$ cat src/rtl/clk_div_calc.sv
// Converts a requested output frequency into a rounded, clamped clock divisor.
// The quotient is produced by a 32-step restoring divider, one bit per clock.
module clk_div_calc #(
   parameter logic [31:0] CLK_FREQ_HZ = 32'd100_000_000,
   parameter logic [31:0] DIV_MIN     = 32'd1,
   parameter logic [31:0] DIV_MAX     = 32'hFFFF_FFFF,
   parameter logic [31:0] DIV_INIT    = 32'd2
) (
   input  logic        clk,
   input  logic        rstn,
   input  logic [31:0] freq_hz,
   input  logic        freq_valid,
   output logic        freq_ready,
   output logic [31:0] div,
   output logic        div_valid,
   output logic        range_err,
   output logic        busy
);

   typedef enum logic [1:0] {IDLE, CALC, DONE} state_t;

   state_t      state_q, state_d;
   logic [31:0] d_q, d_d;
   logic [31:0] n_q, n_d;
   logic [31:0] r_q, r_d;
   logic [31:0] q_q, q_d;
   logic [4:0]  cnt_q, cnt_d;
   logic [31:0] div_q, div_d;
   logic        vld_q, vld_d;
   logic        err_q, err_d;

   logic [32:0] r_shift;
   logic        r_ge;
   logic        q_under, q_over;

   // Clamp comparisons collapse to constants when the bound is the full range.
   generate
      if (DIV_MIN == 32'd0) begin : g_no_min
         assign q_under = 1'b0;
      end else begin : g_min
         assign q_under = q_q < DIV_MIN;
      end
      if (DIV_MAX == 32'hFFFF_FFFF) begin : g_no_max
         assign q_over = 1'b0;
      end else begin : g_max
         assign q_over = q_q > DIV_MAX;
      end
   endgenerate

   always_comb begin
      state_d = state_q;
      d_d     = d_q;
      n_d     = n_q;
      r_d     = r_q;
      q_d     = q_q;
      cnt_d   = cnt_q;
      div_d   = div_q;
      vld_d   = 1'b0;
      err_d   = err_q;
      // N is consumed MSB first by shifting it left each iteration.
      r_shift = {r_q, n_q[31]};
      r_ge    = r_shift >= {1'b0, d_q};
      case (state_q)
         IDLE: begin
            if (freq_valid) begin
               d_d     = freq_hz;
               n_d     = CLK_FREQ_HZ + (freq_hz >> 1);
               r_d     = '0;
               q_d     = '0;
               cnt_d   = '0;
               state_d = CALC;
            end
         end
         CALC: begin
            // Remainder after a subtract is below D, so 32 bits always suffice.
            r_d   = r_ge ? (r_shift[31:0] - d_q) : r_shift[31:0];
            q_d   = {q_q[30:0], r_ge};
            n_d   = {n_q[30:0], 1'b0};
            cnt_d = cnt_q + 5'd1;
            if (cnt_q == 5'd31) state_d = DONE;
         end
         DONE: begin
            vld_d   = 1'b1;
            state_d = IDLE;
            if (d_q == 32'd0) begin
               div_d = DIV_MAX;
               err_d = 1'b1;
            end else if (q_under) begin
               div_d = DIV_MIN;
               err_d = 1'b1;
            end else if (q_over) begin
               div_d = DIV_MAX;
               err_d = 1'b1;
            end else begin
               div_d = q_q;
               err_d = 1'b0;
            end
         end
         default: state_d = IDLE;
      endcase
   end

   always_ff @(posedge clk or negedge rstn) begin
      if (!rstn) begin
         state_q <= IDLE;
         d_q     <= '0;
         n_q     <= '0;
         r_q     <= '0;
         q_q     <= '0;
         cnt_q   <= '0;
         div_q   <= DIV_INIT;
         vld_q   <= 1'b0;
         err_q   <= 1'b0;
      end else begin
         state_q <= state_d;
         d_q     <= d_d;
         n_q     <= n_d;
         r_q     <= r_d;
         q_q     <= q_d;
         cnt_q   <= cnt_d;
         div_q   <= div_d;
         vld_q   <= vld_d;
         err_q   <= err_d;
      end
   end

   assign freq_ready = (state_q == IDLE);
   assign busy       = ~freq_ready;
   assign div        = div_q;
   assign div_valid  = vld_q;
   assign range_err  = err_q;

endmodule

$ cat config.mk
export PLATFORM = ihp-sg13g2
export DESIGN_NAME = clk_div_calc
export DESIGN_NICKNAME = d
export VERILOG_FILES = /design/src/rtl/clk_div_calc.sv
export SDC_FILE = /design/constraint.sdc
export NUM_CORES = 1
export LEC_CHECK = 0
export BUFFER_PORTS_ARGS = -buffer_cell sg13g2_buf_1
export CORE_MARGIN = 22
export CORE_UTILIZATION = 55
export DETAILED_ROUTE_END_ITERATION = 10
export PLACE_DENSITY = 0.81
export SYNTH_ARGS = -nofsm -noshare
export SYNTH_HDL_FRONTEND = slang
export SYNTH_SLANG_ARGS = --single-unit
$ cat constraint.sdc
create_clock -name clk -period 1.9 [get_ports clk]
set_input_delay 0.475 -clock clk [delete_from_list [all_inputs] [get_ports clk]]
set_output_delay 0.475 -clock clk [all_outputs]
set_load 0.005 [all_outputs]
==> results of run 1 <==
power by group:
group          internal (mW)  total, mW  switching [mW]
registers               7.11       7.95           0.837
clock network           2.51       3.71            1.20
logic                   4.05       8.56            4.51
cell families after synthesis:
kind of cell    Yosys count
simple gates            390
xor+xnor                 75
compound gates          288
flops                   169
mux                      19
buf+inv                 214
critical path: stages (launching register included):
cell and delay [ns]:
dfrbpq_1 0.21, nand2b_2 0.12, nand4_1 0.14, buf_1 0.12
nor3_1 0.13, a22oi_1 0.12, a21o_2 0.17, a21oi_2 0.12
nor4_2 0.07, buf_2 0.10, nor3_2 0.12, buf_2 0.11
nand4_1 0.11, xnor2_1 0.13, o21ai_1 0.10
metrics by stage:
| step | util, % | hold slack (ns) | power [mW] |
|---|---|---|---|
| finish | 66.2 | 0.287 | 20.2 |
| detailed placement | 59.7 | 0.281 | 15.4 |
| global route | 66.2 | 0.251 | 21.3 |
| CTS | 64.9 | 0.271 | 19.3 |
| global placement | 59.7 | 0.275 | 15.1 |
| floorplan | - | 0.260 | 13.6 |
repair_timing:
item | CTS | global route
hold endpoints to repair | 0 | 0
resized for setup | 2 | 43
endpoints found under the setup margin | 9 | 33
hold buffers | 0 | 0
setup buffers | 10 | 18
pin swaps | 7 | 54
worst paths after layout:
| check | startpoint | end | cells after the start |
|---|---|---|---|
| min in group asynchronous | rstn | n_q[14] | 1 |
| max reg2reg | r_q[8] | r_q[30] | 14 |
| min | n_q[1] | n_q[1] | 2 |
| max | r_q[8] | r_q[30] | 14 |
| max in group asynchronous | rstn | q_q[15] | 4 |
| min reg2reg | n_q[1] | n_q[1] | 2 |
state kept, by name (all words and copies together), names as in the netlist:
register and count:
q_q 32, n_q 32, cnt_q 5, div_valid 1, state_q 2, range_err 1
r_q 32, d_q 32, div 32
final cells by class:
cell class                 instances  share of cell area (%)
clock inverter                     9                   0.233
sequential                       169                    39.4
inverter                         123                    3.18
clock buffer                      49                    7.15
multi-input combinational        772                    37.8
timing repair buffer             311                    12.2
routing by layer:
layer | vias to the layer above | GRT usage (%) | routed length, um
Metal5 | - | 0 | 41
Metal4 | 5 | 0.262 | 2020
Metal3 | 359 | 14.4 | 15300
Metal2 | 4186 | 25.0 | 19600
Metal1 | 4614 | - | -
cells in the final DEF, fill, tap and decap left out:
cell type  Yosys  routed
a21o_1         7       7
a21o_2         1       1
a21oi_1       42      37
a21oi_2        3       8
a221oi_1      11      11
a22oi_1      101     101
and2_1        14      14
and3_1         3       3
and3_2         1       1
and4_1         4       4
buf_1         55     275
buf_16         3      20
buf_2         23      24
buf_4          6       1
buf_8          4      40
dfrbpq_1     169     160
dfrbpq_2       0       9
inv_1        123     132
mux2_1        19      19
nand2_1      101     101
nand2b_1      43      42
nand2b_2       0       1
nand3_1       16      16
nand3b_1       5       5
nand4_1       20      20
nor2_1        68      68
nor2_2        20      20
nor2b_1       31      29
nor2b_2        1       3
nor3_1        17      13
nor3_2         1       5
nor4_1        23      19
nor4_2         4       8
o21ai_1      123     123
or2_1          7       7
or3_1          7       7
or4_1          4       4
xnor2_1       60      60
xor2_1        15      15
==> qor.csv, run 1 <==
stage,metric,value,unit
grt,antenna_found_initial,0,
placed_design,place.port_buffers,70,
run,cap_viol_max_count,0,
placed_design,place_area,19000,sq um
floorplanning,io_pins,71,
run_status,violations,"fanout limit, setup timing",
cts,cts_root_buf,buf_8,
worst_setup_path,reg2reg_slack,-0.10,ns
worst_setup_path,worstPathArrival,2.23,ns
timing,fmax,0.499,GHz
cts,clk_pin_slew,0.03,ns
logic_synthesis,syn_area,17700,sq um
logic_synthesis,syn_inst,1155,
timing,finalSetupViolCount,29,
floorplanning,die_w,223,um
worst_hold_path,hp-class,reg -> reg,
drt,routed_via_density,6.39,
layout,stdcell_count,1433,
timing,final-hold-violation-count,0,
grt,grt_pass1_wl,57500,um
timing,maxSlewHeadroom,79.1,%
cts,numCtsBuffers,49,
placed_design,hpwl,27900,um
logic_synthesis,ys_types,37,
timing,rsz0062_at_grt,yes,
logic_synthesis,synth_nets,1190,
floorplanning,core_region_area,31800,sq um
logic_synthesis,ys_top_cells_by_area,"dfrbpq_1, o21ai_1, a22oi_1",
timing,finalWorstSetupSlack,-0.104,ns
worst_setup_path,start_kind,register,
drt,postRouteAntennaNets,0,
floorplanning,rows,47,
drt,drc,0,
logic_synthesis,synthFlopType,dfrbpq_1,
worst_setup_path,cp-end-kind,register,
power_and_ir_drop,ir_worst_vdd,0.0177,V
cts,cts_max_level,5,
timing,setup_tns,-1.19,ns
worst_setup_path,required,2.13,ns
logic_synthesis,synth_xor_area_share,6.15,%
floorplanning,die_h,223,um
cts,cts_tree,built,
logic_synthesis,yosys.area_share.simple,19.8,%
timing,clock_skew,0.0170,ns
floorplanning,initial_utilization,55.7,%
timing,tightest_slew,0.525,ns
logic_synthesis,synth_top_area_share,46.7,%
placed_design,dpl.cell_count,1347,
layout,post-route-cell-area,21100,sq um
logic_synthesis,yosysMostFrequentCell,dfrbpq_1,
layout,final_layout_size_suffix_gt1_share,9.84,%
layout,nets,1461,
floorplanning,dieArea,49900,sq um
layout,area_growth,18.8,%
worst_setup_path,crit_fanout,3,
timing,slew_violations,0,
power_and_ir_drop,power.density,961,nW/um^2
grt,grt_pass1_vias,8749,
worst_setup_path,worst-setup-path-type,reg -> reg,
drt,wl_per_cell,25.8,um
grt,track_usage,9.61,%
logic_synthesis,ys_warn_count,1,
placed_design,gp_congestion,0.533,
grt,grt_max_degree,17,
logic_synthesis,synth-compound-area-share,16.4,%
drt,via_count,9164,
cts,cts_buffer_depth,3,
logic_synthesis,yosysTopAreaCell,dfrbpq_1,
floorplanning,taps,0,
layout,seq_area,8300,sq um
logic_synthesis,synth_comb_area_leader,simple AND/OR/NAND/NOR gates,
drt,first_iter_violations,662,
placed_design,dp_slack,-0.0586,ns
timing,period_minus_slack,2.00,ns
logic_synthesis,synth_top_cells_by_count,"dfrbpq_1, inv_1, o21ai_1",
cts,cts_sinks,169,
timing,period_share,105,%
logic_synthesis,syn_area_per_cell,15.3,sq um
logic_synthesis,synth_mux_area_share,1.95,%
layout,multi_input_area,7960,sq um
drt,drt_pass1_iterations,4,
power_and_ir_drop,p_leak,815,nW
logic_synthesis,seq_area_frac_synth,46.7,%
drt,routed_wl,37000,um
layout,n_fill_cell,1528,
logic_synthesis,synth_seq_cells,169,
timing,drv_fanout,1,
grt,overflow,0,
run_status,status,"finished, violations left",
cts,clk_latency,0.38,ns
layout,antenna_cells,0,
Note: power is estimated with default switching activity, not from simulation.
==> run 2: changes to the inputs <==
--- a/config.mk
+++ b/config.mk
@@ -7,4 +7,5 @@
 export LEC_CHECK = 0
 export BUFFER_PORTS_ARGS = -buffer_cell sg13g2_buf_1
+export CAP_MARGIN = 20
 export CORE_MARGIN = 22
 export CORE_UTILIZATION = 55
==> constraint.sdc (replaced) <==
create_clock -name clk -period 1.9 [get_ports clk]
set_input_delay 0.19 -clock clk [delete_from_list [all_inputs] [get_ports clk]]
set_output_delay 0.19 -clock clk [all_outputs]
set_load 0.005 [all_outputs]
==> qor.csv, run 2 (synthesized netlist as in run 1, its figures left out) <==
stage,metric,value,unit,change
grt,grt_pass1_wl,59200,um,was 57500 um
drt,postRouteAntennaNets,0,,unchanged
floorplanning,taps,0,,unchanged
grt,overflow,0,,unchanged
layout,area_growth,18.4,%,was 18.8%
timing,period_minus_slack,1.93,ns,was 2.00 ns
timing,period_share,102,%,was 105%
cts,cts_max_level,5,,unchanged
worst_hold_path,worstHoldStart,freq_hz[8],,was n_q[1]
timing,final-hold-violation-count,0,,unchanged
timing,rsz0062_at_grt,yes,,unchanged
cts,cts_root_buf,buf_8,,unchanged
worst_hold_path,hp-class,in -> reg,,was reg -> reg
cts,cts_sinks,169,,unchanged
layout,final_layout_size_suffix_gt1_share,10.4,%,was 9.84%
drt,routed_wl,38000,um,was 37000 um
grt,grt_pass1_vias,8868,,was 8749
placed_design,dpl.cell_count,1324,,was 1347
worst_setup_path,r2r_cells,14,,unchanged
placed_design,place_area,18800,sq um,was 19000 sq um
layout,fin_util,65.9,%,was 66.2%
timing,clock_skew,0.0341,ns,was 0.0170 ns
timing,finalSetupViolCount,7,,was 29
run_status,violations,"fanout limit, setup timing",,unchanged
worst_setup_path,r2r-start,r_q[8],,unchanged
drt,drc,0,,unchanged
drt,routed_via_density,6.48,,was 6.39
placed_design,gp_congestion,0.537,,was 0.533
timing,slew_violations,0,,unchanged
cts,clk_pin_slew,0.03,ns,about the same
worst_hold_path,whs_path_depth,2,,unchanged
worst_setup_path,reg2reg_slack,-0.03,ns,was -0.10 ns
timing,maxSlewHeadroom,81.5,%,was 79.1%
floorplanning,die_w,223,um,unchanged
worst_setup_path,worstReg2RegEnd,r_q[30],,unchanged
drt,drt_pass1_iterations,5,,was 4
drt,via_count,9216,,was 9164
worst_setup_path,worstPathArrival,2.19,ns,was 2.23 ns
cts,numCtsBuffers,49,,unchanged
timing,drv_fanout,1,,unchanged
run,cap_viol_max_count,0,,unchanged
layout,nets,1451,,was 1461
worst_setup_path,required,2.16,ns,was 2.13 ns
power_and_ir_drop,p_leak,830,nW,was 815 nW
timing,fmax,0.518,GHz,was 0.499 GHz
cts,clk_latency,0.39,ns,was 0.38 ns
drt,metal4_length,2490,um,was 2020 um
worst_hold_path,holdPathEnd,d_q[8],,was n_q[1]
floorplanning,dieArea,49900,sq um,unchanged
drt,wl_per_cell,26.7,um,was 25.8 um
cts,cts_buffer_depth,3,,unchanged
run_status,status,"finished, violations left",,unchanged
drt,first_iter_violations,670,,was 662
layout,stdcell_count,1423,,was 1433
timing,finalWorstSetupSlack,-0.0290,ns,was -0.104 ns
worst_setup_path,start_kind,register,,unchanged
floorplanning,rows,47,,unchanged
placed_design,place.port_buffers,70,,unchanged
layout,layout_common_cells,"buf_1, dfrbpq_1, inv_1, o21ai_1",,unchanged
layout,antenna_cells,0,,unchanged
worst_setup_path,worst-setup-path-type,reg -> reg,,unchanged
power_and_ir_drop,power.density,947,nW/um^2,was 961 nW/um^2
floorplanning,io_pins,71,,unchanged
grt,antenna_found_initial,0,,unchanged
worst_setup_path,crit_fanout,3,,unchanged
floorplanning,die_h,223,um,unchanged
grt,track_usage,9.88,%,was 9.61%
worst_setup_path,cp-end-kind,register,,unchanged
layout,final_common_cell,buf_1,,unchanged
floorplanning,initial_utilization,55.7,%,unchanged
floorplanning,core_region_area,31800,sq um,unchanged
placed_design,hpwl,27800,um,was 27900 um
drt,dr_wl_metal3,15700,um,was 15300 um
cts,cts_tree,built,,unchanged
power_and_ir_drop,ir_worst_vdd,0.0278,V,was 0.0177 V
drt,metal2_length,19800,um,was 19600 um
timing,tightest_slew,0.464,ns,was 0.525 ns
grt,grt_max_degree,17,,unchanged
layout,post-route-cell-area,21000,sq um,was 21100 sq um
-- run 2: how the worst max path moves through the flow --
stage	slack (ns)	to	start
2_1_floorplan	0.13	r_q[28]	r_q[7]
3_3_place_gp	0.02	r_q[14]	r_q[11]
3_5_place_dp	-0.08	r_q[30]	d_q[10]
4_1_cts	0.0004	r_q[1]	r_q[28]
5_1_grt	-0.14	r_q[1]	r_q[8]
6_report	-0.03	r_q[30]	r_q[8]
-- run 2: repair_timing --
action,in CTS,in global routing
pin swaps,6,46
endpoints found under the hold margin,4,7
setup buffers,10,22
endpoints found under the setup margin,25,38
cloned,0,0
gates resized for setup,7,40
hold buffers,4,7
-- run 2: critical path, cell delays in order, from the launching register on --
cell and delay, ns:
dfrbpq_1 0.21, nand2b_2 0.13, nand4_1 0.11, buf_2 0.11, nor4_2 0.12, a22oi_1 0.10, a21o_2 0.17, a21oi_2 0.11
nor4_2 0.07, buf_1 0.11, nor3_2 0.12, buf_2 0.12, nand4_1 0.13, xnor2_1 0.13, o21ai_1 0.08
-- run 2: area by class of cell --
cell class / instances / area (sq um)
clock buffer: 49 / 1500
clock inverter: 9 / 49.0
fill: 1479 / 10800
inverter: 123 / 670
multi-input combinational: 772 / 7990
sequential: 169 / 8310
timing repair buffer: 301 / 2450
-- run 2: metrics by stage --
stage	hold WS, ns	total power, mW	worst slack, ns	setup TNS (ns)
global placement	0.275	15.2	0.0249	0
detailed placement	0.279	15.5	-0.0779	-0.764
floorplan	0.260	13.6	0.130	0
CTS	0.0105	19.4	0.000382	0
global route	0.00542	21.0	-0.139	-2.70
finish	0.0370	19.9	-0.0290	-0.0778
-- run 2: report_power, final --
group	switching (mW)	total, mW	internal, mW
clock	1.18	3.69	2.51
combinational	4.45	8.20	3.74
sequential	0.840	7.97	7.13
-- run 2: routing by layer --
metal / vias up / global-route usage (%) / part of all wire [%]
Metal2: 4210 / 25.5 / 52
Metal3: 411 / 14.7 / 41
Metal5: - / 0 / 0.18
Metal4: 4 / 0.638 / 6.6
Metal1: 4591 / - / -
==> run 3: changes to the inputs <==
Settings changed: SETUP_SLACK_MARGIN set to 0.1.
==> qor.csv, run 3 (synthesized netlist as in run 1, its figures left out) <==
stage,metric,value,unit,change
run_status,status,"finished, violations left",,unchanged
run_status,violations,"fanout limit, setup timing",,unchanged
cts,clk_latency,0.39,ns,about the same
worst_setup_path,worstPathArrival,2.15,ns,was 2.19 ns
drt,drt_pass1_iterations,5,,unchanged
timing,maxSlewHeadroom,83.1,%,was 81.5%
layout,final_common_cell,buf_1,,unchanged
run,cap_viol_max_count,0,,unchanged
cts,clk_pin_slew,0.03,ns,about the same
floorplanning,taps,0,,unchanged
timing,drv_fanout,1,,unchanged
layout,stdcell_count,1425,,was 1423
drt,drc,0,,unchanged
timing,fmax,0.524,GHz,was 0.518 GHz
placed_design,hpwl,27800,um,unchanged
worst_hold_path,whs_path_depth,2,,unchanged
worst_setup_path,cp_slowest_cell,dfrbpq_1,,unchanged
worst_setup_path,crit_fanout,8,,was 3
cts,cts_root_buf,buf_8,,unchanged
timing,finalSetupViolCount,2,,was 7
power_and_ir_drop,power.density,951,nW/um^2,was 947 nW/um^2
floorplanning,rows,47,,unchanged
placed_design,dpl.cell_count,1324,,unchanged
worst_setup_path,required,2.14,ns,was 2.16 ns
worst_hold_path,hp-class,in -> reg,,unchanged
worst_hold_path,holdPathEnd,d_q[8],,unchanged
drt,wl_per_cell,26.6,um,was 26.7 um
grt,grt_pass1_vias,8903,,was 8868
worst_hold_path,worstHoldStart,freq_hz[8],,unchanged
drt,routed_via_density,6.48,,about the same
cts,cts_max_level,5,,unchanged
placed_design,place.port_buffers,70,,unchanged
cts,cts_sinks,169,,unchanged
power_and_ir_drop,ir_worst_vdd,0.0285,V,was 0.0278 V
floorplanning,die_h,223,um,unchanged
placed_design,gp_congestion,0.537,,unchanged
timing,rsz0062_at_grt,yes,,unchanged
placed_design,place_area,18800,sq um,unchanged
timing,period_minus_slack,1.91,ns,was 1.93 ns
layout,post-route-cell-area,21000,sq um,about the same
worst_setup_path,cp_cell_sequence,nand2b_1 -> nand4_1 -> buf_2 -> nor4_2 -> a22oi_1 -> a21o_2 -> a21oi_2 -> nor4_2 -> or3_1 -> buf_8 -> buf_1 -> buf_8 -> nor2_2 -> xnor2_1 -> o21ai_1,,was nand2b_2 -> nand4_1 -> buf_2 -> nor4_2 -> a22oi_1 -> a21o_2 -> a21oi_2 -> nor4_2 -> buf_1 -> nor3_2 -> buf_2 -> nand4_1 -> xnor2_1 -> o21ai_1
worst_setup_path,r2r-start,r_q[8],,unchanged
worst_setup_path,worstReg2RegEnd,r_q[11],,was r_q[30]
floorplanning,io_pins,71,,unchanged
worst_setup_path,r2r_cells,15,,was 14
grt,track_usage,9.91,%,was 9.88%
worst_setup_path,crit_buf_inv,4,,was 3
timing,finalWorstSetupSlack,-0.00984,ns,was -0.0290 ns
drt,postRouteAntennaNets,0,,unchanged
drt,first_iter_violations,669,,was 670
timing,clock_skew,0.0356,ns,was 0.0341 ns
cts,cts_tree,built,,unchanged
power_and_ir_drop,p_leak,833,nW,was 830 nW
worst_setup_path,worst-setup-path-type,reg -> reg,,unchanged
grt,antenna_found_initial,0,,unchanged
grt,grt_max_degree,17,,unchanged
layout,final_layout_size_suffix_gt1_share,9.82,%,was 10.4%
worst_setup_path,start_kind,register,,unchanged
grt,overflow,0,,unchanged
layout,antenna_cells,0,,unchanged
timing,period_share,101,%,was 102%
worst_setup_path,max_stage_delay,0.21,ns,about the same
grt,grt_pass1_wl,59500,um,was 59200 um
worst_setup_path,reg2reg_slack,-0.01,ns,was -0.03 ns
layout,nets,1453,,was 1451
floorplanning,initial_utilization,55.7,%,unchanged
timing,final-hold-violation-count,0,,unchanged
drt,routed_wl,37900,um,was 38000 um
timing,tightest_slew,0.425,ns,was 0.464 ns
floorplanning,die_w,223,um,unchanged
floorplanning,core_region_area,31800,sq um,unchanged
cts,numCtsBuffers,49,,unchanged
layout,area_growth,18.4,%,about the same
worst_setup_path,cp-end-kind,register,,unchanged
cts,cts_buffer_depth,3,,unchanged
timing,slew_violations,0,,unchanged
worst_setup_path,path_delay_family,simple AND/OR/NAND/NOR gates,,unchanged
drt,via_count,9234,,was 9216
layout,layout_common_cells,"buf_1, dfrbpq_1, inv_1, o21ai_1, a22oi_1",,"was buf_1, dfrbpq_1, inv_1, o21ai_1"
floorplanning,dieArea,49900,sq um,unchanged
## run 3: cell count changes in the layout (fill, tap and decap cells not counted), sizes merged
| cell | change |
|---|---|
| buf | +1 |
| dlygate4sd3 | +1 |
## run 3: cell type report
class	count	area, sq um
clock buffer	49	1500
clock inverter	9	49.0
timing repair buffer	303	2500
sequential	169	8300
inverter	123	673
multi-input combinational	772	7950
fill	1473	10800
## run 3: layer usage
metal	global-route usage, %	vias to the layer above	wire length [um]	part of all wire (%)
Metal1	-	4598	-	-
Metal2	25.5	4221	19500	52
Metal3	14.8	413	15700	41
Metal4	0.665	2	2630	6.9
Metal5	0	-	21	0.055
## run 3: what timing repair did
action	4_1_cts	5_1_grt
hold buffers	4	8
setup endpoints to repair	32	39
pin swaps	25	31
resized for setup	21	19
endpoints found under the hold margin	4	8
setup buffers	18	13
## run 3: worst reg2reg max path, stage delays in order (launching register included)
cell and delay, ns:
dfrbpq_1 0.21, nand2b_1 0.11, nand4_1 0.12, buf_2 0.12, nor4_2 0.12, a22oi_1 0.11, a21o_2 0.18, a21oi_2 0.11
nor4_2 0.06, or3_1 0.20, buf_8 0.11, buf_1 0.08, buf_8 0.07, nor2_2 0.05, xnor2_1 0.07, o21ai_1 0.08
## run 3: through the flow
stage | setup WS [ns] | utilization, % | total power, mW | setup TNS, ns | hold slack, ns
final | -0.00984 | 66.0 | 19.9 | -0.0115 | 0.0392
after global routing | -0.191 | 66.0 | 21.1 | -4.11 | 0.00713
after CTS | 0.0590 | 65.0 | 19.5 | 0 | 0.0104
after detailed placement | -0.0779 | 59.2 | 15.5 | -0.764 | 0.279
after global placement | 0.0249 | 59.2 | 15.2 | 0 | 0.275
after floorplan | 0.130 | - | 13.6 | 0 | 0.260
## run 3: how the worst max path moves through the flow
stage	start	endpoint	slack (ns)	cells past startpoint
after detailed placement	d_q[10]	r_q[30]	-0.08	13
after global routing	d_q[27]	r_q[1]	-0.19	13
after CTS	r_q[9]	r_q[1]	0.06	14
after floorplan	r_q[7]	r_q[28]	0.13	13
final	r_q[8]	r_q[11]	-0.01	15
after global placement	r_q[11]	r_q[14]	0.02	12
## run 3: where the power goes
part | switching [mW] | internal (mW) | total [mW]
Clock | 1.18 | 2.51 | 3.69
Combinational | 4.46 | 3.84 | 8.30
Sequential | 0.835 | 7.11 | 7.95
